$ cat src/rtl/mem_buffer_if.sv
// mem_buffer_if: push/pop bus between a byte driver and mem_buffer.
//   master : driver side; drives write_en/data_in/read_en and observes the rest.
//   slave  : buffer side; drives data_out/data_valid/full/empty/count/overflow/underflow.
interface mem_buffer_if #(
    parameter int unsigned DATA_W = 8,
    parameter int unsigned DEPTH  = 16
);
    logic                     write_en;
    logic [DATA_W-1:0]        data_in;
    logic                     read_en;
    logic [DATA_W-1:0]        data_out;
    logic                     data_valid;
    logic                     full;
    logic                     empty;
    logic [$clog2(DEPTH):0]   count;
    logic                     overflow;
    logic                     underflow;

    modport master (
        output write_en, data_in, read_en,
        input  data_out, data_valid, full, empty, count, overflow, underflow
    );

    modport slave (
        input  write_en, data_in, read_en,
        output data_out, data_valid, full, empty, count, overflow, underflow
    );
endinterface

$ cat src/rtl/mem_buffer.sv
// mem_buffer: DEPTH x DATA_W first-in first-out byte buffer with registered pop data,
// occupancy flags and one-cycle overflow/underflow pulses.
//   clk    : rising-edge clock
//   rst_n  : asynchronous active-low reset
//   bus    : mem_buffer_if.slave (write_en/data_in push, read_en pop, data_out/data_valid
//            registered pop result, full/empty/count occupancy, overflow/underflow pulses)
// DEPTH must be a power of two and at least 2 so the pointers wrap by plain overflow.
module mem_buffer #(
    parameter int unsigned DATA_W = 8,
    parameter int unsigned DEPTH  = 16
) (
    input logic        clk,
    input logic        rst_n,
    mem_buffer_if.slave bus
);
    localparam int unsigned AW = $clog2(DEPTH);
    localparam int unsigned CW = AW + 1;

    logic [DATA_W-1:0] mem_q [DEPTH];
    logic [AW-1:0]     wr_ptr_q, rd_ptr_q;
    logic [CW-1:0]     count_q, count_d;
    logic [DATA_W-1:0] data_out_q;
    logic              data_valid_q;
    logic              overflow_q;
    logic              underflow_q;

    logic full, empty;
    logic rd_acc, wr_acc;

    // Flags decode from the registered count only.
    assign full  = (count_q == CW'(DEPTH));
    assign empty = (count_q == '0);

    // A write into a full buffer still lands when a read frees a slot on the same edge.
    // A read on an empty buffer never falls through to a concurrent write.
    always_comb begin
        rd_acc  = bus.read_en && !empty;
        wr_acc  = bus.write_en && (!full || rd_acc);
        count_d = count_q + CW'(wr_acc) - CW'(rd_acc);
    end

    always_ff @(posedge clk or negedge rst_n) begin
        if (!rst_n) begin
            wr_ptr_q     <= '0;
            rd_ptr_q     <= '0;
            count_q      <= '0;
            data_out_q   <= '0;
            data_valid_q <= 1'b0;
            overflow_q   <= 1'b0;
            underflow_q  <= 1'b0;
        end else begin
            count_q      <= count_d;
            data_valid_q <= rd_acc;
            overflow_q   <= bus.write_en && full && !rd_acc;
            underflow_q  <= bus.read_en && empty;
            if (wr_acc) begin
                wr_ptr_q <= wr_ptr_q + 1'b1;
            end
            if (rd_acc) begin
                rd_ptr_q   <= rd_ptr_q + 1'b1;
                data_out_q <= mem_q[rd_ptr_q];
            end
        end
    end

    // Storage is not reset; stale entries are unreachable because the pointers are.
    always_ff @(posedge clk) begin
        if (wr_acc) begin
            mem_q[wr_ptr_q] <= bus.data_in;
        end
    end

    assign bus.data_out   = data_out_q;
    assign bus.data_valid = data_valid_q;
    assign bus.full       = full;
    assign bus.empty      = empty;
    assign bus.count      = count_q;
    assign bus.overflow   = overflow_q;
    assign bus.underflow  = underflow_q;
endmodule
$ cat src/flat_wrapper.sv
// flat-port wrapper written by rule: the top's interface ports become plain ports
module mem_buffer_flat 
#(
    parameter int unsigned DATA_W = 8,
    parameter int unsigned DEPTH  = 16
)
  (clk, rst_n, bus_write_en, bus_data_in, bus_read_en, bus_data_out, bus_data_valid, bus_full, bus_empty, bus_count, bus_overflow, bus_underflow);
  mem_buffer_if #(.DATA_W(DATA_W), .DEPTH(DEPTH)) bus_i ();
  input logic clk;
  input logic rst_n;
  input wire logic [$bits(bus_i.write_en)-1:0] bus_write_en;
  input wire logic [$bits(bus_i.data_in)-1:0] bus_data_in;
  input wire logic [$bits(bus_i.read_en)-1:0] bus_read_en;
  output wire logic [$bits(bus_i.data_out)-1:0] bus_data_out;
  output wire logic [$bits(bus_i.data_valid)-1:0] bus_data_valid;
  output wire logic [$bits(bus_i.full)-1:0] bus_full;
  output wire logic [$bits(bus_i.empty)-1:0] bus_empty;
  output wire logic [$bits(bus_i.count)-1:0] bus_count;
  output wire logic [$bits(bus_i.overflow)-1:0] bus_overflow;
  output wire logic [$bits(bus_i.underflow)-1:0] bus_underflow;
  assign bus_i.write_en = bus_write_en;
  assign bus_i.data_in = bus_data_in;
  assign bus_i.read_en = bus_read_en;
  assign bus_data_out = bus_i.data_out;
  assign bus_data_valid = bus_i.data_valid;
  assign bus_full = bus_i.full;
  assign bus_empty = bus_i.empty;
  assign bus_count = bus_i.count;
  assign bus_overflow = bus_i.overflow;
  assign bus_underflow = bus_i.underflow;
  mem_buffer #(.DATA_W(DATA_W), .DEPTH(DEPTH)) u_core (.clk(clk), .rst_n(rst_n), .bus(bus_i));
endmodule
$ cat config.mk
export PLATFORM = ihp-sg13g2
export DESIGN_NAME = mem_buffer_flat
export DESIGN_NICKNAME = d
export VERILOG_FILES = /design/src/rtl/mem_buffer_if.sv /design/src/rtl/mem_buffer.sv /design/src/flat_wrapper.sv
export SDC_FILE = /design/constraint.sdc
export NUM_CORES = 1
export LEC_CHECK = 0
export BUFFER_PORTS_ARGS = -buffer_cell sg13g2_buf_2
export CORE_ASPECT_RATIO = 1.1
export CORE_MARGIN = 25
export CORE_UTILIZATION = 35
export DETAILED_ROUTE_END_ITERATION = 16
export PLACE_DENSITY = 0.65
export SLEW_MARGIN = 40
export SYNTH_ARGS = -nofsm -noshare
export SYNTH_HDL_FRONTEND = slang
export SYNTH_SLANG_ARGS = --single-unit
$ cat constraint.sdc
create_clock -name clk -period 1.3 [get_ports clk]
set_input_delay 0.065 -clock clk [delete_from_list [all_inputs] [get_ports clk]]
set_output_delay 0.065 -clock clk [all_outputs]
set_load 0.01 [all_outputs]
==> results.sh, run 1 <==
export IMPL_outcome="complete, but fails checks"
export IMPL_failed_checks="max-fanout violations"
export IMPL_synth_cell_types=34
export IMPL_drt_metal2_wl_mm=12.8
export IMPL_multi_input_area_um2=4920
export IMPL_skew_ps=31.1
export IMPL_vias=4245
export IMPL_grt_max_degree=17
export IMPL_clock_path_buffers=3
export IMPL_max_stage_delay_ps=300
export IMPL_yosysWarningCount=1
export IMPL_worst_pin_slew_ps=288
export IMPL_clk_latency_ps=390
export IMPL_crit_top_cell="mux4_1"
export IMPL_gr_total_overflow=0
export IMPL_fmax_mhz=809
export IMPL_synth_main_ff_cell="dfrbpq_1"
export IMPL_crit_chain="buf_1, mux4_1, mux4_1, mux2_1"
export IMPL_grt_pass1_vias=4716
export IMPL_antennaDiodeCount=0
export IMPL_firstDrtPassIters=4
export IMPL_postCtsSetupRepairBufs=0
export IMPL_drv_fanout=1
export IMPL_worstPathMaxFanout=5
export IMPL_synthSimpleGateAreaFrac_pct=4.31
export IMPL_tapCellCount=0
export IMPL_worstSetupEndpointType="flop"
export IMPL_gp_congestion=0.484
export IMPL_crit_type="reg2reg"
export IMPL_syn_inst=466
export IMPL_pre_cts_ws_ps=49.2
export IMPL_drtIter0Drc=186
export IMPL_seq_area_frac_synth_pct=57.6
export IMPL_finalCritPeriodShare_pct=95.1
export IMPL_peakVddDrop_uv=37900
export IMPL_synth_comb_area_leader="multiplexers"
export IMPL_area_growth_synth_to_final_pct=24.5
export IMPL_port_buffers=29
export IMPL_cts_root_buf="buf_8"
export IMPL_ys_ff_latch=152
export IMPL_die_width_um=233
export IMPL_required_ps=1560
export IMPL_worstPathArrival_ps=1490
export IMPL_routed_wl_mm=23.4
export IMPL_drc=0
export IMPL_cts_tree="done"
export IMPL_cts_sinks=152
export IMPL_synthesis_area_um2=12900
export IMPL_synth_xor_area_share_pct=1.01
export IMPL_initial_core_util_pct=36.0
export IMPL_grt_pass1_wl_mm=35.2
export IMPL_grt_setup_unrepaired="true"
export IMPL_hold_worst_slack_ps=257
export IMPL_power_mw=20.7
export IMPL_drive_above_1_share_pct=20.5
export IMPL_dr_wl_metal4_um=212
export IMPL_setup_violations=0
export IMPL_register_area_um2=7450
export IMPL_maxSlewViolCount=0
export IMPL_slew_headroom_pct=88.5
export IMPL_synth_compound_area_share_pct=1.21
export IMPL_hold_viol=0
export IMPL_avgSynthCellArea_um2=27.7
export IMPL_cts_buffers=49
export IMPL_regToRegStartpoint="u_core.rd_ptr_q[2]"
export IMPL_grtUsageTotal_pct=5.45
export IMPL_nNetsFinal=719
export IMPL_startpoint_type="flop"
export IMPL_io_pins=30
export IMPL_die_area_um2=58700
export IMPL_ant_nets=0
export IMPL_synth_mux_area_fraction_pct=31.2
export IMPL_die_y_um=252
export IMPL_nFillCells=2010
export IMPL_slowest_stage="mux4_1"
export IMPL_worstHoldPathType="in2reg"
export IMPL_final_setup_worst_slack_ps=63.4
export IMPL_core_area_um2=35900
export IMPL_post_drt_wl_per_cell_um=32.8
export IMPL_hp_start="bus_data_in[4]"
export IMPL_cp_startpoint="u_core.rd_ptr_q[2]"
export IMPL_viasPerCell=5.95
export IMPL_antenna_found_initial=0
export IMPL_min_period_ps=1240
export IMPL_h_tree_depth=5
export IMPL_leakage_nw=1360
export IMPL_max_cap_violations=0
export IMPL_dr_wl_metal3_mm=10.4
export IMPL_highest_layer="Metal4"
export IMPL_power_density_nw_per_um2=1290
export IMPL_path_clk_slew_ps=20
export IMPL_row_count=52
export IMPL_dp_hpwl_mm=16.6
-- state kept, by name, summed over array words and instances (netlist names) --
signal,cells
u_core.bus.underflow,1
u_core.bus.data_valid,1
u_core.bus.count,5
u_core.rd_ptr_q,4
u_core.wr_ptr_q,4
u_core.bus.overflow,1
u_core.mem_q,128
u_core.bus.data_out,8
-- placed cells by master, fill, tap and decap left out, types with 2 or more instances in the layout --
| cell | instances |
|---|---|
| nand2b_1 | 3 |
| buf_4 | 7 |
| a21oi_1 | 5 |
| mux2_2 | 24 |
| nor2b_1 | 3 |
| and2_1 | 3 |
| a21oi_2 | 3 |
| nand2_1 | 14 |
| dlygate4sd3_1 | 11 |
| a22oi_1 | 3 |
| buf_16 | 16 |
| buf_1 | 44 |
| nor2b_2 | 3 |
| mux4_1 | 40 |
| mux2_1 | 112 |
| nand3_1 | 6 |
| and3_1 | 2 |
| dfrbpq_1 | 152 |
| nor3_2 | 3 |
| nor2_1 | 4 |
| buf_2 | 40 |
| inv_1 | 12 |
| nor3_1 | 7 |
| o21ai_1 | 3 |
| buf_8 | 44 |
| nand3b_1 | 2 |
| xnor2_1 | 8 |
| tiehi | 128 |
-- cell usage after synthesis, drive strengths merged (2+ instances only) --
cell,n,area (um2)
dfrbpq,152,7450
mux2,136,2510
buf,50,570
mux4,40,1520
nand2,15,109
nor3,10,90.7
a21oi,8,83.5
xnor2,8,116
nand3,6,54.4
nor2b,6,58.1
and2,4,36.3
inv,4,21.8
nor2,4,29.0
a22oi,3,32.5
nand2b,3,27.2
o21ai,3,27.2
and3,2,25.4
nand3b,2,25.4
nor4,2,32.7
or4,2,30.8
-- power by group --
group | switching, mW | internal (mW)
clock | 1.62 | 3.67
combinational | 1.82 | 3.34
sequential | 0.857 | 9.43
total | 4.30 | 16.4
-- critical path, delay by kind of cell, from the launching register on --
kind | cells | cell delay, ps
buffers and inverters | 1 | 250
DFF | 1 | 260
muxes | 3 | 610
-- path summary, 6_finish.rpt --
| check | end | slack, ps | cells past startpoint |
|---|---|---|---|
| min in group asynchronous | u_core.bus.data_valid | 270 | 2 |
| hold reg to reg | u_core.wr_ptr_q[1] | 310 | 1 |
| max in group asynchronous | u_core.bus.data_out[4] | 640 | 3 |
| setup / recovery | u_core.bus.data_out[0] | 60 | 4 |
| setup reg to reg | u_core.bus.data_out[0] | 60 | 4 |
| hold / removal | u_core.mem_q[2][4] | 260 | 3 |
-- area by class of cell --
class / count / area share, %
clock inverter: 8 / 0.271
clock buffer: 49 / 9.35
inverter: 4 / 0.135
timing repair buffer: 113 / 7.60
sequential: 152 / 46.3
tie: 128 / 5.77
multi-input combinational: 259 / 30.6
-- metrics by stage --
step	util (%)	std cells	instance area, um2	setup TNS, ps
2_1_floorplan	-	593	13800	0
3_3_place_gp	39.7	645	14200	0
3_5_place_dp	39.7	645	14200	0
4_1_cts	44.5	712	16000	0
5_1_grt	44.9	713	16100	-135
6_report	44.9	713	16100	0
-- repair_timing --
action                                  CTS  global route
hold buffers                             10             1
hold endpoints to repair                 28            14
gates resized for setup                   0            21
endpoints found under the setup margin    0            51
-- layer usage --
metal	GRT usage (%)	up-vias
Metal1	-	2230
Metal2	13.5	1962
Metal3	8.80	53
Metal4	0	0
Metal5	0	-
-- cell families (layout without fill, tap and decap cells) --
logic type / count (synthesis) / count (layout)
buffers and inverters: 54 / 174
xor gates and xnor gates: 9 / 9
AOI/OAI and AO/OA: 15 / 15
DFF: 152 / 152
muxes: 176 / 176
other: 1 / 128
and+or+nand+nor: 59 / 59
Power figures use the tool's default switching activity.
==> run 2: changes to the inputs <==
--- a/config.mk
+++ b/config.mk
@@ -6,11 +6,13 @@
 export NUM_CORES = 1
 export LEC_CHECK = 0
 export BUFFER_PORTS_ARGS = -buffer_cell sg13g2_buf_2
+export CELL_PAD_IN_SITES_DETAIL_PLACEMENT = 1
+export CELL_PAD_IN_SITES_GLOBAL_PLACEMENT = 1
 export CORE_ASPECT_RATIO = 1.1
 export CORE_MARGIN = 25
 export CORE_UTILIZATION = 35
 export DETAILED_ROUTE_END_ITERATION = 16
-export PLACE_DENSITY = 0.65
+export PLACE_DENSITY = 0.71
 export SLEW_MARGIN = 40
 export SYNTH_ARGS = -nofsm -noshare
 export SYNTH_HDL_FRONTEND = slang
==> run 2 against run 1 <==
Against the previous run: the run still ends with max-fanout violations unresolved; combinational power up 2%; non-clock buffer count down 8; worst hold slack got worse by 180 ps; critical path type unchanged; largest cell class unchanged.
==> results.sh, run 2 (synthesis gave the netlist of run 1 again) <==
export IMPL_drive_above_1_share_pct=19.9
export IMPL_clock_path_buffers=3
export IMPL_gr_total_overflow=0
export IMPL_skew_ps=13.3
export IMPL_worstHoldPathType="in2reg"
export IMPL_cts_root_buf="buf_8"
export IMPL_dr_wl_metal3_mm=10.8
export IMPL_path_clk_slew_ps=30
export IMPL_worstPathMaxFanout=8
export IMPL_io_pins=30
export IMPL_largest_reg_flops=128
export IMPL_drt_metal2_wl_mm=13.7
export IMPL_initial_core_util_pct=36.0
export IMPL_tns_ps=0
export IMPL_firstDrtPassIters=4
export IMPL_ant_nets=0
export IMPL_crit_top_cell="mux4_1"
export IMPL_maxSlewViolCount=0
export IMPL_hold_worst_slack_ps=74.6
export IMPL_grtUsagemetal3_pct=8.97
export IMPL_min_period_ps=1230
export IMPL_antenna_found_initial=0
export IMPL_hold_viol=0
export IMPL_crit_type="reg2reg"
export IMPL_cts_sinks=152
export IMPL_startpoint_type="flop"
export IMPL_row_count=52
export IMPL_antennaDiodeCount=0
export IMPL_grt_pass1_wl_mm=37.5
export IMPL_mostFrequentLayoutCell="dfrbpq_1"
export IMPL_drv_fanout=1
export IMPL_leakage_nw=1310
export IMPL_die_y_um=252
export IMPL_grt_max_degree=17
export IMPL_crit_chain="buf_2, mux4_1, mux4_1, mux2_1"
export IMPL_core_area_um2=35900
export IMPL_drtIter0Drc=159
export IMPL_max_cap_violations=0
export IMPL_grt_setup_unrepaired="false"
export IMPL_mostFrequentLayoutCells="dfrbpq_1, tiehi, mux2_1"
export IMPL_h_tree_depth=5
export IMPL_max_stage_delay_ps=330
export IMPL_gr_usage_metal4_pct=0.0452
export IMPL_tapCellCount=0
export IMPL_cts_buffers=49
export IMPL_failed_checks="max-fanout violations"
export IMPL_regMostFlops="u_core.mem_q"
export IMPL_setup_violations=0
export IMPL_stdcell_area_um2=16000
export IMPL_grt_use_metal2_pct=14.7
export IMPL_gp_congestion=0.493
export IMPL_fmax_mhz=816
export IMPL_power_density_nw_per_um2=1300
export IMPL_grtUsageTotal_pct=5.77
export IMPL_dr_wl_metal4_um=269
export IMPL_die_width_um=233
export IMPL_slowest_stage="dfrbpq_1"
export IMPL_dp_hpwl_mm=17.2
export IMPL_utilization_pct=44.6
export IMPL_drc=0
export IMPL_routed_wl_mm=24.7
export IMPL_top_usage_layer="Metal2"
export IMPL_grt_pass1_vias=4802
export IMPL_slew_headroom_pct=88.3
export IMPL_cts_tree="done"
export IMPL_required_ps=1550
export IMPL_clk_latency_ps=370
export IMPL_worstSetupEndpointType="flop"
export IMPL_dpl_cell_area_um2=14200
export IMPL_die_area_um2=58700
export IMPL_post_drt_wl_per_cell_um=35.1
export IMPL_port_buffers=29
export IMPL_vias=4324
export IMPL_viasPerCell=6.13
export IMPL_worstPathArrival_ps=1480
export IMPL_outcome="complete, but fails checks"
export IMPL_nNetsFinal=711
export IMPL_peakVddDrop_uv=11100
export IMPL_worst_pin_slew_ps=295
export IMPL_area_growth_synth_to_final_pct=23.6
export IMPL_finalCritPeriodShare_pct=94.2
==> run 2: final timing paths <==
check / depth (start not counted) / from / endpoint / slack [ps]
worst max-delay path: 4 / u_core.rd_ptr_q[3] / u_core.bus.data_out[2] / 70
worst min-delay path: 3 / bus_data_in[6] / u_core.mem_q[2][6] / 70
worst max register to register: 4 / u_core.rd_ptr_q[3] / u_core.bus.data_out[2] / 70
worst min register to register: 1 / u_core.mem_q[2][6] / u_core.mem_q[2][6] / 310
max in group asynchronous: 3 / rst_n / u_core.rd_ptr_q[3] / 700
min in group asynchronous: 2 / rst_n / u_core.bus.count[0] / 290
==> run 2: per-layer routing <==
layer,share of wire [%],vias up
Metal3,44,51
Metal1,-,2207
Metal4,1.1,4
Metal5,0.044,-
Metal2,55,2062
==> run 2: area by class of cell <==
cell class	instances	area, um2
flip-flops and latches	152	7450
tie cells	128	929
clock buffers	49	1500
inverters	4	21.8
clock inverters	8	43.5
repair buffers	105	1140
fillers	2171	19900
multi-input cells	259	4890
==> run 2: what timing repair did <==
item | 4_1_cts | 5_1_grt
setup buffers | 2 | 1
gates resized for setup | 1 | 2
gates cloned | 0 | 0
pin swaps | 1 | 0
hold endpoints to repair | 35 | 0
hold buffers | 9 | 0
setup endpoints to repair | 6 | 10
==> run 2: power by group <==
part / internal, mW / switching, mW
sequential: 9.43 / 0.888
combinational: 3.36 / 1.88
clock: 3.66 / 1.61
total: 16.5 / 4.38
==> run 2: metrics by stage <==
stage / total power, mW / setup WS (ps) / std cells
after floorplan: 14.1 / 54.7 / 593
after global placement: 15.4 / 50.6 / 636
after detailed placement: 15.6 / -9.62 / 636
after CTS: 20.9 / 2.68 / 704
after global routing: 21.7 / 1.43 / 705
final: 20.8 / 74.8 / 705
==> run 2: critical path, delay by kind of cell, from the launching register on <==
kind                   cells  cell delay [ps]
buffers and inverters      1              240
DFF                        1              330
muxes                      3              540
==> run 3: changes to the inputs <==
--- a/config.mk
+++ b/config.mk
@@ -9,10 +9,9 @@
 export CELL_PAD_IN_SITES_DETAIL_PLACEMENT = 1
 export CELL_PAD_IN_SITES_GLOBAL_PLACEMENT = 1
 export CORE_ASPECT_RATIO = 1.1
-export CORE_MARGIN = 25
 export CORE_UTILIZATION = 35
 export DETAILED_ROUTE_END_ITERATION = 16
-export PLACE_DENSITY = 0.71
+export PLACE_DENSITY = 0.68
 export SLEW_MARGIN = 40
 export SYNTH_ARGS = -nofsm -noshare
 export SYNTH_HDL_FRONTEND = slang
==> constraint.sdc (replaced) <==
create_clock -name clk -period 1.26 [get_ports clk]
set_input_delay 0.063 -clock clk [delete_from_list [all_inputs] [get_ports clk]]
set_output_delay 0.063 -clock clk [all_outputs]
set_load 0.01 [all_outputs]
==> run 3 against run 2 <==
Against the previous run: the flow still finishes with violations (max-fanout violations); utilization rose by 0.57 points; sequential power barely moved; worst hold slack got worse by 42 ps; critical endpoint is now u_core.mem_q[9][0].
==> results.sh, run 3 (synthesis gave the netlist of run 1 again) <==
export IMPL_cts_root_buf="buf_8"
export IMPL_mostFrequentLayoutCell="dfrbpq_1"
export IMPL_fmax_mhz=820
export IMPL_dpl_cell_area_um2=14300
export IMPL_worst_pin_slew_ps=267
export IMPL_port_buffers=29
export IMPL_row_count=52
export IMPL_tns_ps=0
export IMPL_min_period_ps=1220
export IMPL_largest_reg_flops=128
export IMPL_area_growth_synth_to_final_pct=25.5
export IMPL_worstPathArrival_ps=1470
export IMPL_nFillCells=2212
export IMPL_reg2regPathDepth=6
export IMPL_drc=0
export IMPL_slowest_stage="mux2_2"
export IMPL_crit_type="reg2reg"
export IMPL_nNetsFinal=722
export IMPL_required_ps=1510
export IMPL_slew_headroom_pct=89.4
export IMPL_rr_endpoint="u_core.mem_q[9][0]"
export IMPL_mostFrequentLayoutCells="dfrbpq_1, tiehi, mux2_1"
export IMPL_grt_setup_unrepaired="true"
export IMPL_max_stage_delay_ps=200
export IMPL_grtUsageTotal_pct=6.58
export IMPL_setup_violations=0
export IMPL_die_area_um2=51600
export IMPL_worstSetupEndpointType="flop"
export IMPL_initial_core_util_pct=36.0
export IMPL_crit_chain="buf_1, nand2b_1, a21oi_2, nor2b_2, buf_4, mux2_2"
export IMPL_io_pins=30
export IMPL_power_mw=21.7
export IMPL_drive_above_1_share_pct=21.4
export IMPL_skew_ps=7.33
export IMPL_max_cap_violations=0
export IMPL_dp_cells=644
export IMPL_dp_hpwl_mm=17.2
export IMPL_stdcell_area_um2=16200
export IMPL_peakVddDrop_uv=20600
export IMPL_worstHoldPathType="in2reg"
export IMPL_tapCellCount=0
export IMPL_antennaDiodeCount=0
export IMPL_ant_nets=0
export IMPL_maxSlewViolCount=0
export IMPL_die_width_um=218
export IMPL_gp_congestion=0.448
export IMPL_path_clk_slew_ps=30
export IMPL_drv_fanout=1
export IMPL_antenna_found_initial=0
export IMPL_worstHoldPathCells=3
export IMPL_regToRegStartpoint="u_core.wr_ptr_q[0]"
export IMPL_power_density_nw_per_um2=1330
export IMPL_worstPathMaxFanout=5
export IMPL_reg2reg_slack_ps=40
export IMPL_clk_latency_ps=370
export IMPL_firstDrtPassIters=4
export IMPL_vias=4343
export IMPL_cts_tree="done"
export IMPL_core_area_um2=35900
export IMPL_grt_pass1_vias=4839
export IMPL_outcome="complete, but fails checks"
export IMPL_grt_max_degree=17
export IMPL_finalCritPeriodShare_pct=96.8
export IMPL_drtIter0Drc=157
export IMPL_cts_buffers=49
export IMPL_clock_path_buffers=3
export IMPL_fin_cells=716
export IMPL_hold_viol=0
export IMPL_h_tree_depth=5
export IMPL_viasPerCell=6.07
export IMPL_startpoint_type="flop"
export IMPL_cts_sinks=152
export IMPL_min_to="u_core.mem_q[4][4]"
export IMPL_grt_pass1_wl_mm=37.1
export IMPL_die_y_um=237
export IMPL_leakage_nw=1300
export IMPL_regMostFlops="u_core.mem_q"
export IMPL_routed_wl_mm=24.6
export IMPL_hp_start="bus_data_in[4]"
export IMPL_post_drt_wl_per_cell_um=34.3
export IMPL_failed_checks="max-fanout violations"
export IMPL_gr_total_overflow=0
[run 3: cell count changes in the layout (fill, tap and decap cells not counted), moves of 5 or more]
cell,change
buf_2,-7
buf_8,+5
buf_4,+7
buf_1,+5
[run 3: critical path, delay by kind of cell, from the launching register on]
| family | cells | cell delay [ps] |
|---|---|---|
| buffers and inverters | 2 | 290 |
| and+or+nand+nor | 2 | 290 |
| muxes | 1 | 200 |
| DFF | 1 | 180 |
| AOI/OAI and AO/OA | 1 | 120 |
[run 3: where the power goes]
group	total, mW	switching (mW)	internal, mW
combinational	5.57	1.96	3.62
sequential	10.6	0.902	9.73
clock	5.44	1.66	3.78
[run 3: area by class of cell]
cell class	instances	area (um2)	share of cell area (%)
Sequential cell	152	7450	45.9
Multi-Input combinational cell	259	4930	30.4
Clock buffer	49	1500	9.27
Timing Repair Buffer	116	1350	8.32
Tie cell	128	929	5.73
Clock inverter	8	43.5	0.268
Inverter	4	21.8	0.134
[run 3: routing by layer]
layer | global-route usage [%] | wire length, um | part of all wire (%) | vias up
Metal5 | 0 | 0 | 0 | -
Metal1 | - | - | - | 2240
Metal2 | 16.4 | 13400 | 55 | 2050
Metal3 | 10.5 | 10800 | 44 | 53
Metal4 | 0.130 | 344 | 1.4 | 0
[run 3: how the worst max path moves through the flow]
| stage | startpoint | endpoint | depth (start not counted) | slack (ps) |
|---|---|---|---|---|
| 2_1_floorplan | u_core.rd_ptr_q[3] | u_core.bus.data_out[3] | 5 | 10 |
| 3_3_place_gp | u_core.bus.count[4] | u_core.mem_q[13][0] | 6 | -30 |
| 3_5_place_dp | u_core.wr_ptr_q[3] | u_core.mem_q[0][1] | 4 | -60 |
| 4_1_cts | u_core.bus.count[4] | u_core.mem_q[15][4] | 6 | -40 |
| 5_1_grt | u_core.wr_ptr_q[0] | u_core.mem_q[9][1] | 6 | -30 |
| 6_report | u_core.wr_ptr_q[0] | u_core.mem_q[9][0] | 6 | 40 |
[run 3: stage by stage]
| stage | hold slack (ps) | util [%] | setup slack, ps |
|---|---|---|---|
| floorplan | 160 | - | 14.7 |
| global placement | 260 | 39.9 | -27.4 |
| detailed placement | 264 | 39.9 | -64.4 |
| CTS | 9.84 | 44.8 | -36.9 |
| global route | 20.4 | 45.1 | -33.1 |
| finish | 33.1 | 45.1 | 40.8 |
[run 3: timing repair]
item | in CTS | in global routing
pin swaps | 0 | 1
endpoints found under the hold margin | 30 | 0
setup buffers | 0 | 5
hold buffers | 10 | 0
endpoints found under the setup margin | 42 | 82
resized for setup | 9 | 16
